## src/rtl/prio_load_pipe_reg.sv

```systemverilog
// prio_load_pipe_reg: W-bit pipeline register with NPORTS priority-ordered
// load ports and a DEPTH-stage delay line. Each stage carries data, a valid
// bit and the index of the port that loaded it. Flush beats stall, and stall
// beats loading. An idle stage 0 holds its data and source but drops valid.

// One stage of the delay line: async reset, sync flush, stall hold.
module prio_load_pipe_stage #(
    parameter int            EW      = 1,
    parameter logic [EW-1:0] RST_ENT = '0
) (
    input  logic          clk,
    input  logic          rst,
    input  logic          flush,
    input  logic          stall,
    input  logic [EW-1:0] nxt,
    output logic [EW-1:0] cur
);

    // Reset/flush restore the reset entry; stall freezes; otherwise advance.
    always_ff @(posedge clk or posedge rst) begin
        if (rst)        cur <= RST_ENT;
        else if (flush) cur <= RST_ENT;
        else if (!stall) cur <= nxt;
    end

endmodule

module prio_load_pipe_reg #(
    parameter int             W       = 32,
    parameter int             NPORTS  = 2,
    parameter int             DEPTH   = 1,
    parameter logic [W-1:0]   RST_VAL = {W{1'b1}},
    localparam int            SRCW    = (NPORTS > 1) ? $clog2(NPORTS) : 1
) (
    input  logic                  clk,
    input  logic                  rst,
    input  logic                  stall,
    input  logic                  flush,
    input  logic [NPORTS-1:0]     en,
    input  logic [NPORTS*W-1:0]   d,
    output logic [W-1:0]          q,
    output logic                  q_valid,
    output logic [SRCW-1:0]       q_src,
    output logic [W-1:0]          s0_q
);

    typedef struct packed {
        logic            vld;
        logic [SRCW-1:0] src;
        logic [W-1:0]    data;
    } stage_t;

    localparam int     EW      = $bits(stage_t);
    localparam stage_t RST_ENT = '{vld: 1'b0, src: '0, data: RST_VAL};

    stage_t [DEPTH-1:0] stg;
    stage_t             nxt0;
    logic               win_any;
    logic [SRCW-1:0]    win_src;
    logic [W-1:0]       win_data;

    // Fixed-priority pick: scanning from the top down lets the lowest
    // enabled port index overwrite any higher one.
    always_comb begin
        win_any  = 1'b0;
        win_src  = '0;
        win_data = '0;
        for (int i = NPORTS - 1; i >= 0; i--) begin
            if (en[i]) begin
                win_any  = 1'b1;
                win_src  = SRCW'(i);
                win_data = d[i*W +: W];
            end
        end
    end

    // Stage 0 next value: the winning load, or a bubble that keeps the old
    // data and source so idle cycles do not disturb forwarded state.
    always_comb begin
        nxt0     = stg[0];
        nxt0.vld = 1'b0;
        if (win_any) begin
            nxt0.vld  = 1'b1;
            nxt0.src  = win_src;
            nxt0.data = win_data;
        end
    end

    for (genvar k = 0; k < DEPTH; k++) begin : g_stg
        if (k == 0) begin : g_head
            prio_load_pipe_stage #(.EW(EW), .RST_ENT(RST_ENT)) u_stage (
                .clk   (clk),
                .rst   (rst),
                .flush (flush),
                .stall (stall),
                .nxt   (nxt0),
                .cur   (stg[k])
            );
        end else begin : g_body
            prio_load_pipe_stage #(.EW(EW), .RST_ENT(RST_ENT)) u_stage (
                .clk   (clk),
                .rst   (rst),
                .flush (flush),
                .stall (stall),
                .nxt   (stg[k-1]),
                .cur   (stg[k])
            );
        end
    end

    assign q       = stg[DEPTH-1].data;
    assign q_valid = stg[DEPTH-1].vld;
    assign q_src   = stg[DEPTH-1].src;
    assign s0_q    = stg[0].data;

endmodule

```

## config.mk

```make
export PLATFORM = ihp-sg13g2
export DESIGN_NAME = prio_load_pipe_reg
export DESIGN_NICKNAME = d
export VERILOG_FILES = /design/src/rtl/prio_load_pipe_reg.sv
export SDC_FILE = /design/constraint.sdc
export NUM_CORES = 1
export LEC_CHECK = 0
export ABC_AREA = 1
export CAP_MARGIN = 20
export CORE_MARGIN = 20
export CORE_UTILIZATION = 60
export DETAILED_ROUTE_END_ITERATION = 10
export DONT_BUFFER_PORTS = 1
export PLACE_DENSITY = 0.76
export SETUP_SLACK_MARGIN = 0.1
export SLEW_MARGIN = 15
export SYNTH_ARGS = -nofsm -noshare
export SYNTH_HDL_FRONTEND = slang
export SYNTH_SLANG_ARGS = --single-unit
```

## constraint.sdc

```tcl
create_clock -name clk -period 1.9 [get_ports clk]
set_input_delay 0.19 -clock clk [delete_from_list [all_inputs] [get_ports clk]]
set_output_delay 0.19 -clock clk [all_outputs]
set_load 0.02 [all_outputs]
```

==> results of run 1 <==
[per-layer routing]
layer,wire (um),global-route usage [%],up-vias
Metal1,-,-,950
Metal2,4450,19.6,723
Metal3,3540,12.2,15
Metal4,56,0,0
Metal5,0,0,-
[path summary, 6_finish.rpt]
| kind | from | slack (ps) | endpoint |
|---|---|---|---|
| min | flush | 20 | g_stg[0].g_head.u_stage.cur[33] |
| max | en[0] | 1010 | g_stg[0].g_head.u_stage.cur[17] |
| max reg2reg | g_stg[0].g_head.u_stage.cur[18] | 1260 | g_stg[0].g_head.u_stage.cur[18] |
| max in group asynchronous | rst | 1080 | g_stg[0].g_head.u_stage.cur[0] |
| min in group asynchronous | rst | 280 | g_stg[0].g_head.u_stage.cur[12] |
| min reg2reg | g_stg[0].g_head.u_stage.cur[33] | 370 | g_stg[0].g_head.u_stage.cur[33] |
[layout make-up]
cell class	instances	area share, %
Multi-Input combinational cell	199	41.6
Inverter	37	5.48
Sequential cell	34	44.1
Clock buffer	9	3.46
Timing Repair Buffer	23	4.42
Clock inverter	6	0.865
[worst max-delay path: cells and delay by family]
| kind | cells | cell delay [ps] |
|---|---|---|
| buffers and inverters | 4 | 510 |
| and+or+nand+nor | 5 | 290 |
[metrics by stage]
stage | power [uW] | hold WS [ps] | area [sq um]
2_1_floorplan | 1270 | 243 | 3950
3_3_place_gp | 1260 | 244 | 3610
3_5_place_dp | 1260 | 251 | 3610
4_1_cts | 1610 | 18.5 | 3770
5_1_grt | 1680 | 4.43 | 3770
6_report | 1600 | 21.0 | 3770
[where the power goes]
| group | internal [uW] | total (uW) | switching, uW |
|---|---|---|---|
| sequential | 1030 | 1040 | 9.57 |
| combinational | 47.3 | 212 | 165 |
| clock | 183 | 353 | 171 |
| total | 1260 | 1600 | 345 |
[cells by family after synthesis]
logic type             Yosys count
and+or+nand+nor                166
buffers and inverters           90
DFF                             34
AOI/OAI and AO/OA               33
[cell usage in the layout, fill, tap and decap left out]
cell type  instances
inv_1             42
inv_4              1
nand4_1            1
buf_1             23
a21oi_1           33
nand3_1           33
nand2_2            1
nand2_1           99
buf_4              9
nor2_1            32
dfrbpq_1          34
==> run_results.csv, run 1 <==
group,metric,value,unit
status,outcome,"complete, no violations",
critical_path,startpoint_type,"primary input",
final_layout,regMostFlops,"g_stg.g_head.u_stage.cur",
clocking,clk_pin_slew_worst_paths,40,ps
logic_synthesis,syn_area,3950,sq um
clocking,clock-sinks,34,
logic_synthesis,synthCells,323,
critical_path,cp.required,2000,ps
final_layout,fin_util,61.9,%
logic_synthesis,synth_mux_area_share,0,%
floorplanning,start_util,64.7,%
logic_synthesis,ys_types,12,
route,wl,8050,um
logic_synthesis,synth_top_area_share,42.2,%
sta,rsz0062_at_grt,"false",
final_layout,area_growth,-4.37,%
place,port_buffers,0,
clocking,cts_tree,"done",
clocking,cts.repair.resized,0,
logic_synthesis,synth-simple-area-share,32.2,%
logic_synthesis,synth_comb_area_leader,"simple AND/OR/NAND/NOR gates",
logic_synthesis,postSynthAreaPerCell,12.2,sq um
logic_synthesis,post-synth-top-area-cell,"dfrbpq_1",
logic_synthesis,ys_ff_latch,34,
clocking,cts_inserted_buffers,9,
clocking,clk_latency,220,ps
worst_hold_path,holdPathStages,1,
logic_synthesis,synth-compound-area-share,7.59,%
critical_path,path_cells,"inv_4 > nand2_1 > nand2_2 > buf_1 > buf_1 > buf_1 > nand2_1 > nand2_1 > nor2_1",
flow_run,cap_violations,0,
power,p_leak,0.151,uW
floorplanning,tap_cells,0,
sta,period_share,46.9,%
final_layout,diodes,0,
route,via_count,1688,
critical_path,critical_path_class,"primary input to flop",
sta,finClkSkew,0,ps
global_routing,grt_overflow,0,
route,drt_iter0_markers,63,
route,drt.antenna.violating_nets,0,
final_layout,num-nets-final,374,
clocking,clockBufferDepth,2,
floorplanning,ios,136,
logic_synthesis,yosysSeqAreaShare,42.2,%
place,place.gp.congestion,0.539,
route,post-route-drc-count,0,
sta,drv_fanout,0,
final_layout,largest_register_ffs,34,
floorplanning,core,6100,sq um
final_layout,reg.largest.list,"g_stg.g_head.u_stage.cur: 34 flops",
final_layout,multiInputGateArea,1570,sq um
sta,final_hold_viol_count,0,
route,wl_per_cell,26.1,um
critical_path,critPathSlowestCell,"buf_1",
route,drt-vias-per-instance,5.48,
final_layout,fin_cells,308,
logic_synthesis,synth_commonest_cells,"nand2_1 (99), buf_1 (44), inv_1 (36), dfrbpq_1 (34)",
final_layout,regArea,1670,sq um
worst_hold_path,min_path_type,"primary input to flop",
floorplanning,die_h,121,um
sta,setup_viol,0,
critical_path,path_max_fanout,33,
sta,period_minus_slack,892,ps
power,max-vdd-ir-drop,0.00464,V
global_routing,track_usage,7.72,%
floorplanning,rows,20,
sta,tns,0,ps
power,power_density,425,nW/um^2
sta,final_max_slew_viol_count,0,
logic_synthesis,synth_fp_nets,393,
clocking,postCtsHoldBufs,0,
clocking,h-tree-depth,3,
global_routing,grt_pass1_wl,12000,um
logic_synthesis,ys.warnings.count,1,
place,post-dp-hpwl,6540,um
global_routing,antenna_found_initial,0,
critical_path,critPathMaxStageDelay,180,ps
logic_synthesis,synthMostInstantiatedCell,"nand2_1",
clocking,root_buffer,"buf_4",
floorplanning,die_area,14700,sq um
sta,clock.fmax,1120,MHz
global_routing,grt_max_degree,35,
place,place_ws,784,ps
sta,max_slew.worst_pin.slew,232,ps
critical_path,setup.worst_path.end_class,"flop",
route,drt-pass1-iter-count,4,
final_layout,drive_above_1_share,3.57,%
global_routing,grt_pass1_vias,1727,
sta,fin_ws,1010,ps
final_layout,n_fill_cell,363,
logic_synthesis,synth_area_leaders,"dfrbpq_1 (42%), nand2_1 (18%), buf_1 (8.1%)",
critical_path,cp_data_arrival_time,990,ps
floorplanning,fp.dieW,121,um
clocking,cts_setup_buffers,0,
sta,max_slew_margin,90.7,%
logic_synthesis,synthXorXnorAreaFrac,0,%
place,placed_cells,293,
critical_path,r2r_cells,4,
logic_synthesis,synth-main-ff-cell,"dfrbpq_1",
No activity file was read; power rests on OpenSTA's default activity.
==> inputs of run 2 (changes only) <==
- clock period: 1.9 -> 0.88 ns (I/O delays scaled with it)
==> run 2 against run 1 <==
Clock skew unchanged; utilization up 6.3 points; sequential share of layout area down 4.1 points; sequential power up 120%; register-to-register slack worse by 950 ps; via count up 12%; worst hold slack better by 13 ps; critical path depth down 7; flip-flop and latch count unchanged; global-route usage up 0.42 points; critical endpoint is now q[22]; largest power group unchanged; highest routed layer unchanged.
==> run_results.csv, run 2 (synthesis gave the netlist of run 1 again) <==
group,metric,value,unit
floorplanning,die_area,14700,sq um
sta,finClkSkew,0,ps
route,metal3WireLength,3520,um
sta,timing.hold.ws,34.1,ps
worst_hold_path,min_path_type,"primary input to flop",
final_layout,regMostFlops,"g_stg.g_head.u_stage.cur",
critical_path,startpoint,"g_stg[0].g_head.u_stage.cur[22]",
sta,rsz0062_at_grt,"false",
critical_path,critPathSlowestCell,"buf_1",
clocking,clockBufferDepth,2,
floorplanning,core,6100,sq um
critical_path,cp.required,790,ps
critical_path,path_cells,"inv_1 > buf_1",
sta,drv_fanout,0,
final_layout,fin_util,68.2,%
global_routing,grt_overflow,0,
clocking,postCtsHoldBufs,3,
route,drt-vias-per-instance,5.44,
global_routing,grt_max_degree,35,
clocking,cts.repair.resized,0,
global_routing,grt_pass1_vias,1919,
place,place_ws,116,ps
final_layout,n_fill_cell,347,
route,post-route-drc-count,0,
floorplanning,die_h,121,um
floorplanning,ios,136,
status,outcome,"complete, no violations",
place,port_buffers,0,
final_layout,drive_above_1_share,5.73,%
critical_path,setup.worst_path.end_class,"primary output",
final_layout,diodes,0,
route,wl_metal4,160,um
global_routing,antenna_found_initial,0,
global_routing,track_usage,8.14,%
floorplanning,start_util,64.7,%
critical_path,critical_path_class,"flop to primary output",
route,drt.antenna.violating_nets,0,
route,via_count,1897,
final_layout,num-nets-final,415,
power,total_power,3550,uW
clocking,root_buffer,"buf_4",
sta,period_minus_slack,719,ps
route,wl,8500,um
final_layout,largest_register_ffs,34,
flow_run,cap_violations,0,
final_layout,layout_common_cells,"nand2_1 (99), buf_1 (53), inv_1 (41)",
route,drt-metal2-wl,4820,um
route,drt_iter0_markers,76,
critical_path,r2r_start,"g_stg[0].g_head.u_stage.cur[33]",
clocking,clk_latency,220,ps
place,place.gp.congestion,0.537,
final_layout,area_growth,5.33,%
critical_path,cp_data_arrival_time,630,ps
critical_path,critPathMaxStageDelay,190,ps
critical_path,path_max_fanout,2,
clocking,cts_tree,"done",
final_layout,mostFrequentLayoutCell,"nand2_1",
sta,fin_ws,161,ps
power,power_density,855,nW/um^2
clocking,cts_setup_buffers,0,
sta,final_hold_viol_count,0,
critical_path,critPathTopFamily,"buffers and inverters",
clocking,h-tree-depth,3,
power,max-vdd-ir-drop,0.00904,V
sta,period_share,81.7,%
floorplanning,tap_cells,0,
sta,max_slew_margin,91.0,%
route,wl_per_cell,24.4,um
floorplanning,rows,20,
power,p_leak,0.132,uW
final_layout,reg.largest.list,"g_stg.g_head.u_stage.cur: 34 flops",
clocking,clock-sinks,34,
final_layout,multiInputGateArea,1570,sq um
clocking,cts_inserted_buffers,9,
route,drt-pass1-iter-count,4,
sta,max_slew.worst_pin.slew,226,ps
sta,setup_viol,0,
place,post-dp-hpwl,6760,um
sta,clock.fmax,1390,MHz
final_layout,regArea,1670,sq um
clocking,clk_pin_slew_worst_paths,40,ps
worst_hold_path,hp-start,"stall",
global_routing,grt_pass1_wl,12800,um
sta,final_max_slew_viol_count,0,
critical_path,startpoint_type,"flop",
critical_path,cp_num_buf_inv,2,
floorplanning,fp.dieW,121,um
sta,tns,0,ps
[run 2: changes by cell type in the layout (fill, tap and decap cells not counted), sizes merged]
cell and delta:
dlygate4sd3 +3, buf +38
[run 2: final timing paths]
| path | to | slack (ps) | depth (start not counted) |
|---|---|---|---|
| hold / removal | g_stg[0].g_head.u_stage.cur[32] | 30 | 3 |
| max in group asynchronous | g_stg[0].g_head.u_stage.cur[10] | 540 | 2 |
| setup reg to reg | g_stg[0].g_head.u_stage.cur[33] | 310 | 2 |
| hold reg to reg | g_stg[0].g_head.u_stage.cur[18] | 350 | 4 |
| min in group asynchronous | g_stg[0].g_head.u_stage.cur[23] | 50 | 1 |
| setup / recovery | q[22] | 160 | 2 |
[run 2: power breakdown]
part / switching (uW) / internal [uW]
clock network: 378 / 395
registers: 20.2 / 2220
logic: 377 / 161
[run 2: final cells by class]
type	instances	share of cell area, %
inverters	37	5.02
clock inverters	6	0.786
clock buffers	9	3.14
flip-flops and latches	34	40.1
multi-input cells	199	37.8
repair buffers	64	13.2
[run 2: stage by stage]
step / cell area, sq um / cells
final: 4160 / 349
after detailed placement: 3940 / 331
after global routing: 4160 / 349
after CTS: 4160 / 349
after global placement: 3940 / 331
after floorplan: 3950 / 323
[run 2: layer usage]
metal | vias to the layer above | part of all wire [%] | GRT usage (%)
Metal2 | 822 | 57 | 21.8
Metal5 | - | 0 | 0
Metal4 | 0 | 1.9 | 0.0329
Metal3 | 36 | 41 | 12.0
Metal1 | 1039 | - | -
[run 2: tightest hold or removal path: cells and delay by family]
| family | cells | cell delay [ps] |
|---|---|---|
| buffers and inverters | 1 | 40 |
| AND/OR/NAND/NOR | 2 | 90 |
==> inputs of run 3 (changes only) <==
- clock period: 0.88 -> 0.8 ns (I/O delays scaled with it)
==> run 3 against run 2 <==
Cell count fell by 1.1%; clock skew did not move; sequential share of layout area fell by 2.2 points; critical path type unchanged.
==> run_results.csv, run 3 (synthesis gave the netlist of run 1 again) <==
group,metric,value,unit
sta,max_slew_margin,90.3,%
critical_path,critPathSlowestCell,"dfrbpq_1",
final_layout,diodes,0,
place,place_area,3960,sq um
clocking,cts_tree,"done",
sta,period_minus_slack,659,ps
critical_path,cp_num_buf_inv,2,
clocking,h-tree-depth,3,
route,post-route-drc-count,0,
global_routing,grt_pass1_vias,1862,
global_routing,grt_overflow,0,
floorplanning,die_h,121,um
sta,drv_fanout,0,
worst_hold_path,min_path_type,"primary input to flop",
clocking,cts_setup_buffers,0,
sta,tns,0,ps
place,place.gp.congestion,0.542,
global_routing,track_usage,8.39,%
floorplanning,fp.dieW,121,um
critical_path,cp.required,720,ps
final_layout,num-nets-final,411,
sta,final_hold_viol_count,0,
sta,setup_viol,0,
floorplanning,tap_cells,0,
clocking,clock-sinks,34,
final_layout,fin_util,72.2,%
route,drt-pass1-iter-count,4,
flow_run,cap_violations,0,
critical_path,critical_path_class,"flop to primary output",
final_layout,stdcell_area,4400,sq um
sta,clock.fmax,1520,MHz
place,post-dp-hpwl,6760,um
final_layout,n_fill_cell,317,
floorplanning,core,6100,sq um
floorplanning,ios,136,
floorplanning,die_area,14700,sq um
critical_path,cp_data_arrival_time,580,ps
final_layout,regMostFlops,"g_stg.g_head.u_stage.cur",
route,drt.antenna.violating_nets,0,
clocking,clockBufferDepth,2,
global_routing,grt_pass1_wl,13000,um
final_layout,layout_common_cells,"nand2_1 (99), inv_1 (40), dfrbpq_1 (34)",
power,p_leak,0.129,uW
critical_path,critPathTopFamily,"buffers and inverters",
route,drt-metal2-wl,4810,um
route,drt_iter0_markers,63,
route,wl_metal4,177,um
power,power_density,912,nW/um^2
critical_path,path_cells,"inv_1 > buf_2",
clocking,root_buffer,"buf_4",
global_routing,grt_max_degree,35,
critical_path,startpoint_type,"flop",
clocking,cts_inserted_buffers,9,
route,wl_per_cell,25.1,um
clocking,clk_latency,220,ps
critical_path,setup.worst_path.end_class,"primary output",
final_layout,area_growth,11.5,%
route,drt-vias-per-instance,5.49,
sta,final_max_slew_viol_count,0,
power,total_power,4010,uW
final_layout,largest_register_ffs,34,
floorplanning,rows,20,
place,port_buffers,0,
global_routing,antenna_found_initial,0,
sta,timing.hold.ws,22.2,ps
critical_path,path_max_fanout,2,
final_layout,mostFrequentLayoutCell,"nand2_1",
clocking,clk_pin_slew_worst_paths,40,ps
sta,rsz0062_at_grt,"false",
route,via_count,1895,
final_layout,reg.largest.list,"g_stg.g_head.u_stage.cur: 34 flops",
sta,max_slew.worst_pin.slew,243,ps
critical_path,critPathMaxStageDelay,170,ps
power,max-vdd-ir-drop,0.0125,V
route,metal3WireLength,3680,um
final_layout,drive_above_1_share,16.2,%
sta,finClkSkew,0,ps
route,wl,8670,um
floorplanning,start_util,64.7,%
sta,period_share,82.4,%
status,outcome,"complete, no violations",
[run 3: worst reg2reg max path: stages (launching register included)]
cell      delay (ps)
dfrbpq_1         270
nand2_1          100
a21oi_1           90
[run 3: metal layers]
layer	share of wire, %	up-vias	GRT usage (%)
Metal3	42	42	12.5
Metal5	0	-	0
Metal4	2.0	0	0.0329
Metal1	-	1028	-
Metal2	55	825	22.3
[run 3: cell type report]
class	count	area [sq um]	area share, %
repair buffers	60	789	17.9
flip-flops and latches	34	1670	37.9
clock buffers	9	131	2.97
clock inverters	6	32.7	0.742
inverters	37	210	4.78
multi-input cells	199	1570	35.7
[run 3: stage by stage]
stage | cells | worst slack (ps)
2_1_floorplan | 323 | 119
3_3_place_gp | 327 | 102
3_5_place_dp | 327 | 43.6
4_1_cts | 345 | 123
5_1_grt | 345 | 95.1
6_report | 345 | 141
[run 3: repair_timing]
| item | in CTS | in global routing |
|---|---|---|
| gates resized for setup | 32 | 27 |
| hold buffers | 3 | 0 |
| setup endpoints to repair | 64 | 40 |
| hold endpoints to repair | 2 | 0 |
[run 3: power by group]
part	internal (uW)	switching (uW)
Clock	434	421
Combinational	266	423
Sequential	2440	23.4
[run 3: path summary, 6_finish.rpt]
| kind | startpoint | end | slack, ps | cells after the start |
|---|---|---|---|---|
| worst min register to register | g_stg[0].g_head.u_stage.cur[25] | g_stg[0].g_head.u_stage.cur[25] | 350 | 4 |
| worst min-delay path | stall | g_stg[0].g_head.u_stage.cur[32] | 20 | 3 |
| min in group asynchronous | rst | g_stg[0].g_head.u_stage.cur[16] | 30 | 1 |
| worst max register to register | g_stg[0].g_head.u_stage.cur[33] | g_stg[0].g_head.u_stage.cur[33] | 230 | 2 |
| max in group asynchronous | rst | g_stg[0].g_head.u_stage.cur[10] | 450 | 2 |
| worst max-delay path | g_stg[0].g_head.u_stage.cur[28] | q[28] | 140 | 2 |
